File: config.mk
export PLATFORM = asap7
export DESIGN_NAME = wb_sram_ctrl
export DESIGN_NICKNAME = d
export VERILOG_FILES = /design/src/rtl/wb_sram_ctrl.sv
export SDC_FILE = /design/constraint.sdc
export NUM_CORES = 1
export LEC_CHECK = 0
export BUFFER_PORTS_ARGS = -buffer_cell BUFx2_ASAP7_75t_R
export CORE_UTILIZATION = 50
export CORNER = TC
export CTS_CLUSTER_DIAMETER = 5
export DETAILED_ROUTE_END_ITERATION = 7
export HOLD_SLACK_MARGIN = 3.0
export PLACE_DENSITY_LB_ADDON = 0.25
export SYNTH_ARGS = -nofsm -noshare
export SYNTH_HDL_FRONTEND = slang
export SYNTH_SLANG_ARGS = --single-unit
File: constraint.sdc
# times in ps, capacitances in fF
create_clock -name clk -period 281 [get_ports clk]
set_input_delay 28.1 -clock clk [delete_from_list [all_inputs] [get_ports clk]]
set_output_delay 28.1 -clock clk [all_outputs]
set_load 0.5 [all_outputs]
File: src/rtl/wb_sram_ctrl.sv
// wb_sram_ctrl: Wishbone classic slave driving an asynchronous 32-bit SRAM bank.
// Each bus request becomes a timed SRAM read or write with programmable wait
// states, answered by a single-cycle registered ack. If cyc drops mid-cycle,
// the SRAM access still runs to completion and only the ack is suppressed.
module wb_sram_ctrl #(
  parameter int ADDR_WIDTH = 20,
  parameter int READ_WAIT  = 2,
  parameter int WRITE_WAIT = 2
) (
  input  logic                  clk,
  input  logic                  rst,
  input  logic                  wb_cyc_i,
  input  logic                  wb_stb_i,
  input  logic                  wb_we_i,
  input  logic [31:0]           wb_adr_i,
  input  logic [31:0]           wb_dat_i,
  input  logic [3:0]            wb_sel_i,
  output logic [31:0]           wb_dat_o,
  output logic                  wb_ack_o,
  output logic                  wb_err_o,
  output logic                  wb_rty_o,
  output logic [ADDR_WIDTH-1:0] sram_addr,
  input  logic [31:0]           sram_data_i,
  output logic [31:0]           sram_data_o,
  output logic                  sram_data_oe,
  output logic                  sram_ce_n,
  output logic                  sram_oe_n,
  output logic                  sram_we_n,
  output logic [3:0]            sram_be_n
);

  typedef enum logic [2:0] {IDLE, READ, WRITE, WRITE_HOLD, DONE} state_t;

  localparam logic [3:0] RD_LOAD = 4'(READ_WAIT - 1);
  localparam logic [3:0] WR_LOAD = 4'(WRITE_WAIT - 1);

  state_t                r_state, w_state_nxt;
  logic [3:0]            r_cnt, w_cnt_nxt;
  logic                  r_abort, w_abort_nxt;
  logic                  r_ack, w_ack_nxt;
  logic [31:0]           r_dat, w_dat_nxt;
  logic [ADDR_WIDTH-1:0] r_addr, w_addr_nxt;
  logic [31:0]           r_wdata, w_wdata_nxt;
  logic                  r_data_oe, w_data_oe_nxt;
  logic                  r_ce_n, w_ce_n_nxt;
  logic                  r_oe_n, w_oe_n_nxt;
  logic                  r_we_n, w_we_n_nxt;
  logic [3:0]            r_be_n, w_be_n_nxt;
  logic                  w_abort;
  logic                  w_unused_adr;

  // Abort is sticky once cyc drops inside an SRAM cycle.
  assign w_abort      = r_abort | ~wb_cyc_i;
  // Bank decoding is done by the arbiter, so upper and byte-lane bits are unused.
  assign w_unused_adr = ^{wb_adr_i[31:ADDR_WIDTH+2], wb_adr_i[1:0]};

  // Next-state and next-output decode for the SRAM cycle sequencer.
  always_comb begin
    // NOTE: every signal gets a default first so no path leaves one unassigned (no latches).
    w_state_nxt   = r_state;
    w_cnt_nxt     = r_cnt;
    w_abort_nxt   = r_abort;
    w_ack_nxt     = 1'b0;
    w_dat_nxt     = r_dat;
    w_addr_nxt    = r_addr;
    w_wdata_nxt   = r_wdata;
    w_data_oe_nxt = r_data_oe;
    w_ce_n_nxt    = r_ce_n;
    w_oe_n_nxt    = r_oe_n;
    w_we_n_nxt    = r_we_n;
    w_be_n_nxt    = r_be_n;
    unique case (r_state)
      IDLE: begin
        if (wb_cyc_i && wb_stb_i) begin
          w_addr_nxt  = wb_adr_i[ADDR_WIDTH+1:2];
          w_wdata_nxt = wb_dat_i;
          w_ce_n_nxt  = 1'b0;
          w_abort_nxt = 1'b0;
          if (wb_we_i) begin
            w_state_nxt   = WRITE;
            w_cnt_nxt     = WR_LOAD;
            w_data_oe_nxt = 1'b1;
            // An all-zero select still runs the timed cycle but never strobes we_n.
            w_we_n_nxt    = (wb_sel_i == 4'b0000);
            w_be_n_nxt    = ~wb_sel_i;
          end else begin
            w_state_nxt = READ;
            w_cnt_nxt   = RD_LOAD;
            w_oe_n_nxt  = 1'b0;
            w_be_n_nxt  = 4'b0000;
          end
        end
      end
      READ: begin
        w_abort_nxt = w_abort;
        if (r_cnt == 4'd0) begin
          w_ce_n_nxt = 1'b1;
          w_oe_n_nxt = 1'b1;
          w_be_n_nxt = 4'hF;
          if (w_abort) begin
            w_state_nxt = IDLE;
          end else begin
            w_dat_nxt   = sram_data_i;
            w_ack_nxt   = 1'b1;
            w_state_nxt = DONE;
          end
        end else begin
          w_cnt_nxt = r_cnt - 4'd1;
        end
      end
      WRITE: begin
        w_abort_nxt = w_abort;
        if (r_cnt == 4'd0) begin
          w_we_n_nxt  = 1'b1;
          w_state_nxt = WRITE_HOLD;
        end else begin
          w_cnt_nxt = r_cnt - 4'd1;
        end
      end
      WRITE_HOLD: begin
        // Data and chip enable were held one extra cycle for SRAM hold time.
        w_ce_n_nxt    = 1'b1;
        w_data_oe_nxt = 1'b0;
        w_be_n_nxt    = 4'hF;
        w_abort_nxt   = w_abort;
        if (w_abort) begin
          w_state_nxt = IDLE;
        end else begin
          w_ack_nxt   = 1'b1;
          w_state_nxt = DONE;
        end
      end
      DONE: begin
        // Ack is high here; IDLE is entered without sampling so a held stb is not re-run.
        w_state_nxt = IDLE;
      end
      default: w_state_nxt = IDLE;
    endcase
  end

  // State and output registers with synchronous active-low reset.
  always_ff @(posedge clk) begin
    // NOTE: non-blocking assignments so every register samples pre-edge values.
    if (!rst) begin
      r_state   <= IDLE;
      r_cnt     <= 4'd0;
      r_abort   <= 1'b0;
      r_ack     <= 1'b0;
      r_dat     <= 32'h0;
      r_addr    <= '0;
      r_wdata   <= 32'h0;
      r_data_oe <= 1'b0;
      r_ce_n    <= 1'b1;
      r_oe_n    <= 1'b1;
      r_we_n    <= 1'b1;
      r_be_n    <= 4'hF;
    end else begin
      r_state   <= w_state_nxt;
      r_cnt     <= w_cnt_nxt;
      r_abort   <= w_abort_nxt;
      r_ack     <= w_ack_nxt;
      r_dat     <= w_dat_nxt;
      r_addr    <= w_addr_nxt;
      r_wdata   <= w_wdata_nxt;
      r_data_oe <= w_data_oe_nxt;
      r_ce_n    <= w_ce_n_nxt;
      r_oe_n    <= w_oe_n_nxt;
      r_we_n    <= w_we_n_nxt;
      r_be_n    <= w_be_n_nxt;
    end
  end

  assign wb_dat_o     = r_dat;
  assign wb_ack_o     = r_ack;
  assign wb_err_o     = 1'b0;
  assign wb_rty_o     = 1'b0;
  assign sram_addr    = r_addr;
  assign sram_data_o  = r_wdata;
  assign sram_data_oe = r_data_oe;
  assign sram_ce_n    = r_ce_n;
  assign sram_oe_n    = r_oe_n;
  assign sram_we_n    = r_we_n;
  assign sram_be_n    = r_be_n;

endmodule

## Yosys cells after proc, flatten, opt, wreduce, memory -nomap -nowiden

Index checks and enable logic that the tools add are counted.

- Flip-flop bits (word level): 101
- Input port bits: 105
- Output and inout bits: 95
- Logic and storage cells: 76

- Add/sub/neg operators: 1
- Equal/unequal tests: 9
- Multiplexer cells: 29
- Bitwise gates (word level): 4
- Reductions and logical operators: 21

Operator list:

| cell | count |
|---|---|
| 4-bit two-way mux | 5 |
| 3-bit AND reduction | 5 |
| 3-bit two-way mux | 4 |
| 2-bit inequality test (second input constant) | 6 |
| 3-bit case mux with 4 select lines | 1 |
| 4-bit case mux with 3 select lines | 1 |
| 1-bit two-way mux | 10 |
| 1-bit case mux with 2 select lines | 5 |
| 2-bit nonzero test | 5 |
| 4-bit zero test | 2 |
| 4-bit case mux with 2 select lines | 1 |
| 4-bit AND reduction | 2 |
| 3-bit by 2-bit equality test with 1-bit output (second input constant) | 2 |
| 4-bit NOT | 1 |
| 2-bit AND reduction | 2 |
| 4-bit by 1-bit subtractor with 4-bit output (second input constant) | 1 |
| 3-bit by 1-bit equality test with 1-bit output (second input constant) | 1 |
| 3-bit zero test | 1 |
| 1-bit case mux with 3 select lines | 1 |
| 3-bit nonzero test | 1 |
| 3-bit OR reduction | 1 |
| 2-bit two-way mux | 1 |
| 1-bit NOT | 2 |
| 2-bit OR reduction | 1 |
| 2 further kinds | 2 |

## Longest topological paths before layout

Gate-level depths: netlist of the first run.

- Word-level depth: 5
- Gate-level depth with buffers: 6
- Gate-level depth less buffers: 4

## Least setup slack after synthesis of the first run

Ideal clock, no wire load.

- Kind: register -> register
- From: reg r_cnt[0]
- To: reg r_dat[10], in the netlist wb_dat_o[10]
- Setup time: 20.1 ps
- Arrival time: 237.5 ps
- Required time: 260.9 ps
- Slack: 23.4 ps
- Stages on the path, launching flop included: 7
- Buffers on the path: 2
- Period minus slack after synthesis: 257.6 ps
- Cells stage by stage: DFFHQNx1 > AND4x1 > BUFx6f > AND5x2 > BUFx6f > OR2x2 > OA211x2

- Word-level cells in the longest chain between the ends: 2

RTL lines:

| element | RTL line | source |
|---|---|---|
| start, declared | 38 | `logic [3:0] r_cnt, w_cnt_nxt;` |
| start signal, assigned | 159 | `r_cnt <= w_cnt_nxt;` |
| 4-bit zero test | 96 | `if (r_cnt == 4'd0) begin` |
| 3-bit AND reduction (no source line) | n/a |  |
| end signal, assigned | 162 | `r_dat <= w_dat_nxt;` |
| end, declared | 41 | `logic [31:0] r_dat, w_dat_nxt;` |

Every way passes these cells.
A chain may end at the register's enable or synchronous reset.

## Worst setup path after layout of the first run

- From: reg r_cnt[1]
- To: reg r_state[0]

- Word-level cells in the longest chain between the ends: 3
- Elaborated cells between the ends (all ways): 4
- Classes of those cells: eq/ne: 2; reduce/logical: 2

RTL lines:

| element | RTL line | source |
|---|---|---|
| 4-bit zero test * | 96, 113 |  |
| 2-bit inequality test (no source line) | n/a |  |
| 3-bit AND reduction (no source line) * | n/a |  |
| end signal, assigned | 158 | `r_state <= w_state_nxt;` |
| end, declared | 37 | `state_t r_state, w_state_nxt;` |

Every way passes the cells marked *; elsewhere a longest branch is shown, timed or not.

==> results of run 1 <==
cell usage after synthesis:
cell type / instances
AND4x1_ASAP7_75t_R: 8
TIELOx1_ASAP7_75t_R: 1
BUFx6f_ASAP7_75t_R: 7
NAND2x2_ASAP7_75t_R: 1
AND5x2_ASAP7_75t_R: 1
OAI22x1_ASAP7_75t_R: 1
DFFHQNx1_ASAP7_75t_R: 101
AO21x1_ASAP7_75t_R: 58
OAI21x1_ASAP7_75t_R: 8
INVx1_ASAP7_75t_R: 74
NOR3x1_ASAP7_75t_R: 1
OR4x1_ASAP7_75t_R: 3
AOI211x1_ASAP7_75t_R: 3
OR2x2_ASAP7_75t_R: 32
NAND2x1_ASAP7_75t_R: 8
AND3x1_ASAP7_75t_R: 8
BUFx2_ASAP7_75t_R: 31
BUFx3_ASAP7_75t_R: 4
NAND3x1_ASAP7_75t_R: 1
AND4x2_ASAP7_75t_R: 1
INVx6_ASAP7_75t_R: 30
AOI21x1_ASAP7_75t_R: 4
OR3x1_ASAP7_75t_R: 2
AND2x2_ASAP7_75t_R: 5
OA211x2_ASAP7_75t_R: 89
OA21x2_ASAP7_75t_R: 9
XNOR2x2_ASAP7_75t_R: 1
path summary, 6_finish.rpt:
path                                    from               to  slack (ps)  depth (start not counted)
worst max register to register      r_cnt[1]       r_state[0]          14                          5
worst max-delay path                r_cnt[1]       r_state[0]          14                          5
worst min register to register      r_cnt[3]         r_cnt[3]          56                          1
worst min-delay path            wb_dat_i[30]  sram_data_o[30]           7                          3
state kept, by name, summed over array words and instances, names as in the netlist:
name and cells:
sram_data_oe 1, r_abort 1, sram_ce_n 1, r_cnt 4
sram_addr 20, wb_dat_o 32, sram_data_o 32, sram_we_n 1
wb_ack_o 1, r_state 3, sram_oe_n 1, sram_be_n 4
routing by layer:
metal,share of wire [%],wire [um],track usage (%)
M3,48,776,19.23
M2,35,564,21.57
M5,6.7,109,5.104
M7,0,0,0
M4,11,174,3.927
M6,0,0,0
per-stage QoR:
stage,instance area (um^2),setup slack (ps)
after CTS,87.67,15.18
after global routing,92.77,2.127
after floorplan,65.32,23.40
final,92.77,13.76
after global placement,79.14,20.66
after detailed placement,79.14,15.95
power by group:
group          switching (uW)  internal, uW
sequential               39.9           517
clock                     144           154
combinational             187           247
total                     371           918
area by class of cell:
cell class	instances	area share, %
Multi-Input combinational cell	244	27.39
Tie cell	2	0.09430
Tap cell	84	2.640
Inverter	104	7.261
Sequential cell	101	31.75
Clock inverter	3	0.2357
Clock buffer	13	2.279
Timing Repair Buffer	354	28.35
kinds of logic (layout without fill, tap and decap cells):
group / after synthesis / after routing
buffers and inverters: 146 / 474
DFF: 101 / 101
other: 1 / 2
xor gates and xnor gates: 1 / 1
and+or+nand+nor: 71 / 71
AOI/OAI and AO/OA: 172 / 172
worst register-to-register path, delay by kind of cell, from the launching register on:
| family | cells | stage delay, ps |
|---|---|---|
| buf+inv | 1 | 32 |
| simple gates | 1 | 46 |
| flops | 1 | 70 |
| compound gates | 3 | 107 |
repair_timing:
item                                    in CTS  in global routing
endpoints found under the hold margin       85                 70
setup buffers                                0                  0
hold buffers                                85                 70
endpoints found under the setup margin       0                  0
==> flow_summary.json, run 1 <==
{
  "run_status": "finished clean",
  "place.gp.congestion": 0.5505,
  "grt_setup_unrepaired": "no",
  "post-place-cells": 734,
  "drt_wl_total_um": 1625,
  "cpLargestDelayFamily": "compound AO/OA/AOI/OAI gates",
  "die_width_um": 13.43,
  "fp.dieArea_um2": 180.2,
  "drive_above_1_share_pct": 65.65,
  "core-area_um2": 129.2,
  "largest_family_of_logic_cells_by_synthesized_area": "compound AO/OA/AOI/OAI gates",
  "portion_of_synthesized_cell_area_occupied_by_the_leading_cell_type_pct": 45.12,
  "maxSlewViolCount": 0,
  "synthSimpleGateAreaFrac_pct": 10.43,
  "power-per-cell-area_mw_per_mm2": 13900,
  "initial_core_util_pct": 50.52,
  "worstPathMaxFanout": 8,
  "synthesis.area_per_instance_um2": 0.1327,
  "drt-wirelength-per-cell_um": 1.796,
  "synth_fa_ha_area_share_pct": 0,
  "yosys_register_bits": 101,
  "antenna_cells_inserted": 0,
  "clock_skews_ps": 4.694,
  "first_global_vias": 5282,
  "post_synthesis_compound_gate_area_fraction_pct": 28.26,
  "peakVddDrop_mv": 5.368,
  "fin_hold_ws_ps": 7.113,
  "global_route_wire_length_before_repair_um": 2373,
  "critical-path-slowest-cell": "DFFHQNx1_ASAP7_75t_R",
  "timing.critical_path.cells": "AND4x1, BUFx3, AOI211x1, OAI21x1, OA211x2",
  "std_cell_rows": 42,
  "cts.path.max_buffers": 2,
  "post_route_core_utilization_pct": 71.80,
  "layout-area-overhead-vs-synth_pct": 42.13,
  "multi_input_area_um2": 25.41,
  "path_class": "flop to flop",
  "final_cell_mix": "BUFx2_ASAP7_75t_R, DFFHQNx1_ASAP7_75t_R, OA211x2_ASAP7_75t_R",
  "worstSkewPairLatency_ps": 67,
  "worst-endpoint-arrival_ps": 321,
  "seq_area_um2": 29.45,
  "achievable-frequency_mhz": 3742,
  "post_detail_place_hpwl_um": 1037,
  "number_of_hold_slack_violations_in_the_final_timing_report": 0,
  "boundaryPins": 200,
  "cts_num_sinks": 101,
  "slew_headroom_pct": 65.01,
  "post_synthesis_sequential_area_ratio_pct": 45.12,
  "cts_inserted_buffers": 9,
  "num-fill-cells": 601,
  "critical_path.max_stage_delay_ps": 70,
  "drv.max_cap_violation_count": 0,
  "global_route_total_overflow": 0,
  "tritoncts": "done",
  "setup-tns-final_ps": 0,
  "timing.final.setup_violations": 0,
  "final.min_clock_period_ps": 267.2,
  "synthesis.yosys.warnings": 1,
  "route.detailed.vias_per_inst": 6.365,
  "static-leakage-power_uw": 0.09288,
  "ant_nets": 0,
  "timing.critical_path.required_ps": 335,
  "synth.area.top_cells": "DFFHQNx1_ASAP7_75t_R, OA211x2_ASAP7_75t_R, AO21x1_ASAP7_75t_R",
  "firstDrtPassIters": 4,
  "drt_iter0_drc": 121,
  "power.total_uw": 1289,
  "route.detailed.drc": 0,
  "cp_num_buf_inv": 1,
  "post_synth_instance_area_um2": 65.28,
  "netlist.top_cell.by_area": "DFFHQNx1_ASAP7_75t_R",
  "post_synth_num_cell_types": 27,
  "routed-via-count": 5760,
  "min_period_over_period_pct": 95.10,
  "floorplan.die.height_um": 13.43,
  "cts_root_buf": "BUFx4_ASAP7_75t_R",
  "hold_crit_class": "input port to flop",
  "nets": 921,
  "placement.io_buffers": 185,
  "post_synth_xor_area_fraction_pct": 0.2457,
  "deepest_level_of_the_cts_h_tree": 3,
  "worst_setup_path_start_kind": "flop",
  "post_cts.resized_instances": 0,
  "tightestPinTransition_ps": 112.0,
  "grt_start_max_net_pins": 54,
  "cts.reportedPaths.clkPinSlew_ps": 29,
  "commonest_non_fill_non_tap_cell_in_the_layout": "BUFx2_ASAP7_75t_R",
  "end_kind": "flop",
  "final-instance-count-excl-fill": 905,
  "grt_util_all_layers_pct": 10.12,
  "syn_inst": 492
}
No activity file was read; power rests on OpenSTA's default activity.
==> run 2, diff against run 1 <==
ABC_AREA = 1   (was not set)
HOLD_SLACK_MARGIN = 15.0   (was 3.0)
==> run 2 against run 1 <==
  * Die area grew 5.8%
  * Fmax fell by 0.56%
  * Highest routed layer unchanged
  * Worst hold slack improved by 14 ps
  * Critical path type unchanged
  * Largest cell class is now multi-input combinational cells
  * Cell area up 7.8%
  * Sequential cell count unchanged
  * Wire length up 6.2%
  * Cell count is 13% higher
  * Sequential power grew 17%
  * Core utilization increased by 1.4 points
  * Critical endpoint is now sram_data_o[30]
  * Global-route usage grew 0.94 points
  * Register-to-register slack lost 2 ps
==> flow_summary.json, run 2 <==
{
  "synth.area.top_cells": "DFFHQNx1_ASAP7_75t_R, NAND2x1_ASAP7_75t_R, INVx1_ASAP7_75t_R",
  "path_class": "flop to flop",
  "core-area_um2": 136.7,
  "synthSimpleGateAreaFrac_pct": 19.93,
  "cts.reportedPaths.clkPinSlew_ps": 32,
  "timing.critical_path.required_ps": 342,
  "run_status": "finished clean",
  "top_layer_used": "M5",
  "maxSlewViolCount": 0,
  "worst-endpoint-arrival_ps": 330,
  "std_cell_rows": 43,
  "drt_iter0_drc": 187,
  "number_of_hold_slack_violations_in_the_final_timing_report": 0,
  "post_synth_instance_area_um2": 69.71,
  "m4RoutedLength_um": 134,
  "fp.dieArea_um2": 190.6,
  "timing.reg2reg.worst_path_depth": 6,
  "synth_flop_cell": "DFFHQNx1_ASAP7_75t_R",
  "m2_length_um": 592,
  "num-fill-cells": 637,
  "synth_fa_ha_area_share_pct": 0,
  "power.total_uw": 1862,
  "largest_family_of_logic_cells_by_synthesized_area": "compound AO/OA/AOI/OAI gates",
  "global_route_wire_length_before_repair_um": 2781,
  "antenna_cells_inserted": 0,
  "boundaryPins": 200,
  "asyncSetResetFlopFracSynth_pct": 0,
  "post-place-cells": 832,
  "synthMostInstantiatedCell": "INVx1_ASAP7_75t_R",
  "tritoncts": "done",
  "portion_of_synthesized_cell_area_occupied_by_the_leading_cell_type_pct": 42.25,
  "hold_crit_class": "input port to flop",
  "place.gp.congestion": 0.5748,
  "critical_path.max_stage_delay_ps": 78,
  "post_detail_place_hpwl_um": 1105,
  "syn_inst": 582,
  "synthesis.area_per_instance_um2": 0.1198,
  "placement.io_buffers": 185,
  "layout-area-overhead-vs-synth_pct": 43.53,
  "initial_core_util_pct": 51.00,
  "peakVddDrop_mv": 6.843,
  "timing.critical_path.cells": "NAND2x2, NOR2x2, NAND2x2, BUFx6f, NAND2x1, OA211x2",
  "cts.path.max_buffers": 2,
  "worst_setup_path_start_kind": "flop",
  "worst_hold_path.num_cells": 4,
  "routed-via-count": 6187,
  "post_synth_xor_area_fraction_pct": 0,
  "hold_start": "wb_adr_i[19]",
  "clock_skews_ps": 4.768,
  "worstSkewPairLatency_ps": 67,
  "reg2reg_setup_slack_ps": 12,
  "tightestPinTransition_ps": 132.7,
  "slew_headroom_pct": 58.53,
  "post_cts_setup_buffers": 0,
  "most_frequent_cell_on_critical_path": "NAND2x2_ASAP7_75t_R",
  "achievable-frequency_mhz": 3721,
  "drv.max_cap_violation_count": 0,
  "drt-wirelength-per-cell_um": 1.686,
  "commonest_non_fill_non_tap_cell_in_the_layout": "BUFx2_ASAP7_75t_R",
  "ant_nets": 0,
  "grt_start_max_net_pins": 58,
  "floorplan.die.height_um": 13.81,
  "first_global_vias": 6156,
  "holdPathEnd": "sram_addr[17]",
  "cts_inserted_buffers": 9,
  "synthesis.yosys.warnings": 1,
  "deepest_level_of_the_cts_h_tree": 3,
  "worstPathMaxFanout": 21,
  "cts_num_sinks": 101,
  "firstDrtPassIters": 4,
  "crit-reg2reg-launch": "r_state[2]",
  "grt_setup_unrepaired": "no",
  "post_synth_num_cell_types": 25,
  "grt_util_all_layers_pct": 11.06,
  "global_route_total_overflow": 0,
  "post_cts.resized_instances": 0,
  "netlist_top_cells_count": "INVx1_ASAP7_75t_R, DFFHQNx1_ASAP7_75t_R, NAND2x1_ASAP7_75t_R, OA211x2_ASAP7_75t_R, AOI21x1_ASAP7_75t_R",
  "end_kind": "flop",
  "setup-tns-final_ps": 0,
  "m3RoutedLength_um": 881,
  "drt_wl_total_um": 1726,
  "static-leakage-power_uw": 0.09046,
  "netlist.top_cell.by_area": "DFFHQNx1_ASAP7_75t_R",
  "worstReg2RegEnd": "sram_data_o[30]",
  "route.detailed.drc": 0,
  "die_width_um": 13.81,
  "drive_above_1_share_pct": 49.68,
  "min_period_over_period_pct": 95.64,
  "timing.final.setup_violations": 0,
  "post_synthesis_compound_gate_area_fraction_pct": 23.95,
  "power-per-cell-area_mw_per_mm2": 18610,
  "final_cell_mix": "BUFx2_ASAP7_75t_R, INVx1_ASAP7_75t_R, DFFHQNx1_ASAP7_75t_R",
  "final.min_clock_period_ps": 268.7,
  "final-instance-count-excl-fill": 1024,
  "post_synthesis_sequential_area_ratio_pct": 42.25,
  "yosys_register_bits": 101,
  "nets": 1038,
  "critical-path-slowest-cell": "DFFHQNx1_ASAP7_75t_R",
  "cts_root_buf": "BUFx4_ASAP7_75t_R",
  "route.detailed.vias_per_inst": 6.042
}
[run 2: worst max-delay path by stage]
stage / slack (ps) / from / end / cells after the start
4_1_cts: 16 / r_state[2] / wb_dat_o[7] / 5
5_1_grt: 4 / r_state[2] / sram_be_n[3] / 7
2_1_floorplan: 38 / r_state[2] / sram_data_o[15] / 7
6_report: 12 / r_state[2] / sram_data_o[30] / 6
3_5_place_dp: 17 / r_state[2] / sram_be_n[1] / 7
3_3_place_gp: 20 / r_state[2] / sram_be_n[0] / 7
[run 2: cell type report]
| cell class | instances | area [um^2] | area share (%) |
|---|---|---|---|
| well taps | 86 | 2.508 | 2.507 |
| flip-flops and latches | 101 | 29.45 | 29.44 |
| tie cells | 2 | 0.08748 | 0.08744 |
| clock inverters | 1 | 0.07290 | 0.07287 |
| repair buffers | 378 | 28.15 | 28.14 |
| multi-input cells | 298 | 30.59 | 30.57 |
| inverters | 143 | 6.328 | 6.325 |
| clock buffers | 15 | 2.858 | 2.856 |
[run 2: what timing repair did]
item	4_1_cts	5_1_grt
endpoints found under the hold margin	98	7
hold buffers	170	6
setup endpoints to repair	0	0
[run 2: metrics by stage]
step	utilization, %	worst slack (ps)	instance area [um^2]	hold slack, ps
2_1_floorplan	-	38.12	69.75	46.35
3_3_place_gp	61.67	19.68	84.29	63.18
3_5_place_dp	61.67	16.56	84.29	63.57
4_1_cts	72.88	16.02	99.61	9.884
5_1_grt	73.20	3.579	100.0	16.79
6_report	73.20	12.25	100.0	21.42
[run 2: report_power, final]
part / internal, uW / total, uW / switching [uW]
clock network: 210 / 357 / 147
logic: 372 / 851 / 479
registers: 587 / 653 / 65.8
[run 2: kinds of logic after synthesis]
group                  after synthesis
AO/OA/AOI/OAI                      154
buffers and inverters              182
other                                1
AND/OR/NAND/NOR                    144
flip-flops                         101
[run 2: metal layers]
metal,up-vias,track usage [%]
M1,2519,-
M4,131,2.680
M2,3169,22.34
M5,0,5.334
M3,368,23.51
M6,0,0
M7,-,0
[run 2: worst max-delay path: cells and delay by family (launching register included)]
family / cells / cell delay [ps]
DFF: 1 / 78
buffers and inverters: 1 / 39
and+or+nand+nor: 4 / 102
AOI/OAI and AO/OA: 1 / 36
==> run 3, diff against run 2 <==
CORE_ASPECT_RATIO = 0.9   (was not set)
==> run 3 against run 2 <==
  * Via count decreased by 0.58%
  * First-iteration DRC count decreased by 7.0%
  * Cell area decreased by 1.6%
  * Clock-buffer cell count decreased by 2
  * Combinational power about the same
  * Sequential share of layout area increased by 0.49 points
  * Worst hold slack got worse by 3.3 ps
  * Highest routed layer unchanged
==> flow_summary.json, run 3 (same netlist as run 2, synthesis figures left out) <==
{
  "run_status": "finished clean",
  "cpLargestDelayFamily": "simple AND/OR/NAND/NOR gates",
  "tightestPinTransition_ps": 136.5,
  "cts.reportedPaths.clkPinSlew_ps": 28,
  "timing.final.setup_violations": 0,
  "finalWorstSetupSlack_ps": 11.38,
  "cts_num_sinks": 101,
  "initial_core_util_pct": 50.70,
  "timing.critical_path.required_ps": 343,
  "grt_util_all_layers_pct": 11.01,
  "min_period_over_period_pct": 95.95,
  "p_sw_uw": 686.4,
  "num-fill-cells": 630,
  "critical_path.max_stage_delay_ps": 82,
  "tritoncts": "done",
  "cts_inserted_buffers": 9,
  "drive_above_1_share_pct": 49.73,
  "cts.path.max_buffers": 2,
  "ant_nets": 0,
  "slew_headroom_pct": 57.34,
  "static-leakage-power_uw": 0.08784,
  "floorplan.die.height_um": 13.20,
  "global_route_total_overflow": 0,
  "multi_input_area_um2": 30.59,
  "preCtsSetupSlack_ps": 16.90,
  "finish.instance_area_um2": 98.44,
  "peakVddDrop_mv": 6.863,
  "seq_area_um2": 29.47,
  "grt_start_max_net_pins": 58,
  "std_cell_rows": 41,
  "firstDrtPassIters": 4,
  "first_global_vias": 6090,
  "core-area_um2": 137.5,
  "boundaryPins": 200,
  "maxSlewViolCount": 0,
  "power-per-cell-area_mw_per_mm2": 17730,
  "timing.critical_path.cells": "NAND2x2, NOR2x2, NAND2x2, BUFx3, NAND2x1, OA211x2",
  "clock_skews_ps": 4.618,
  "place.gp.congestion": 0.6007,
  "achievable-frequency_mhz": 3709,
  "deepest_level_of_the_cts_h_tree": 3,
  "final.min_clock_period_ps": 269.6,
  "post_detail_place_hpwl_um": 1105,
  "drt-wirelength-per-cell_um": 1.687,
  "post_route_core_utilization_pct": 71.60,
  "layout-area-overhead-vs-synth_pct": 41.23,
  "power_switching_share_pct": 39.32,
  "critical-path-slowest-cell": "DFFHQNx1_ASAP7_75t_R",
  "antenna_cells_inserted": 0,
  "power.total_uw": 1746,
  "nets": 1038,
  "hold_crit_class": "input port to flop",
  "worstPathMaxFanout": 24,
  "worstSkewPairLatency_ps": 66,
  "post_cts_setup_buffers": 0,
  "path_class": "flop to flop",
  "placement.io_buffers": 185,
  "placement.cell_area_um2": 84.02,
  "route.detailed.drc": 0,
  "global_route_wire_length_before_repair_um": 2773,
  "most_frequent_cell_on_critical_path": "NAND2x2_ASAP7_75t_R",
  "top_layer_used": "M5",
  "m2_length_um": 587,
  "power.share.combinational_pct": 48.8,
  "die_width_um": 14.45,
  "setup-tns-final_ps": 0,
  "routed-via-count": 6151,
  "power_frac_seq_pct": 37.6,
  "share_clk_of_total_power_pct": 13.6,
  "drv.max_cap_violation_count": 0,
  "worst-endpoint-arrival_ps": 331,
  "grt_setup_unrepaired": "no",
  "drt_iter0_drc": 174,
  "worst_setup_path_start_kind": "flop",
  "m4RoutedLength_um": 151,
  "route.detailed.vias_per_inst": 6.036,
  "number_of_hold_slack_violations_in_the_final_timing_report": 0,
  "drt_wl_total_um": 1719,
  "end_kind": "flop",
  "m3RoutedLength_um": 868,
  "cp_num_buf_inv": 1,
  "final_cell_mix": "BUFx2_ASAP7_75t_R, INVx1_ASAP7_75t_R, DFFHQNx1_ASAP7_75t_R",
  "cts_root_buf": "BUFx4_ASAP7_75t_R",
  "cell_internal_pwr_uw": 1059,
  "commonest_non_fill_non_tap_cell_in_the_layout": "BUFx2_ASAP7_75t_R",
  "fp.dieArea_um2": 190.7
}
## run 3: cell types whose count changed in the layout (fill, tap and decap cells not counted), moves of 2 or more
| cell | before | now |
|---|---|---|
| BUFx2_ASAP7_75t_R | 362 | 360 |
| BUFx6f_ASAP7_75t_R | 6 | 2 |
| BUFx3_ASAP7_75t_R | 11 | 16 |
| BUFx4f_ASAP7_75t_R | 1 | 3 |
| BUFx24_ASAP7_75t_R | 4 | 0 |
## run 3: stage by stage
| step | hold WS (ps) | std cells |
|---|---|---|
| floorplan | 46.35 | 583 |
| global placement | 63.09 | 829 |
| detailed placement | 63.95 | 829 |
| CTS | 6.558 | 1014 |
| global route | 16.07 | 1019 |
| finish | 18.12 | 1019 |
## run 3: area by class of cell
class,count,area share (%)
clock buffers,13,1.496
clock inverters,2,0.1777
inverters,143,6.428
multi-input cells,298,31.07
flip-flops and latches,101,29.93
well taps,82,2.429
tie cells,2,0.08886
repair buffers,378,28.38
## run 3: routing by layer
layer	vias up	GRT usage [%]
M3	383	22.66
M2	3119	22.77
M1	2518	-
M5	0	5.013
M4	131	3.478
M6	0	0
M7	-	0
## run 3: worst register-to-register path, stage by stage (launching register included)
cell	delay, ps
DFFHQNx1_ASAP7_75t_R	82
NAND2x2_ASAP7_75t_R	37
NOR2x2_ASAP7_75t_R	20
NAND2x2_ASAP7_75t_R	21
BUFx3_ASAP7_75t_R	49
NAND2x1_ASAP7_75t_R	20
OA211x2_ASAP7_75t_R	38
## run 3: power groups by stage
stage               clock network (uW)  logic [uW]  registers [uW]
finish                             238         852             656
detailed placement                   0         797             675
floorplan                            0         642             659
global placement                     0         789             673
CTS                                240         840             655
global route                       254         895             661
## run 3: path summary, 6_finish.rpt
kind | cells after the start | slack (ps) | to | startpoint
worst max-delay path | 6 | 11 | sram_addr[19] | r_state[2]
worst min-delay path | 5 | 18 | sram_be_n[0] | wb_sel_i[0]
worst max register to register | 6 | 11 | sram_addr[19] | r_state[2]
worst min register to register | 3 | 65 | sram_be_n[3] | sram_be_n[3]
## run 3: repair_timing
item	CTS	global route
setup endpoints to repair	0	5
gates resized for setup	0	1
hold buffers	170	5
hold endpoints to repair	97	5
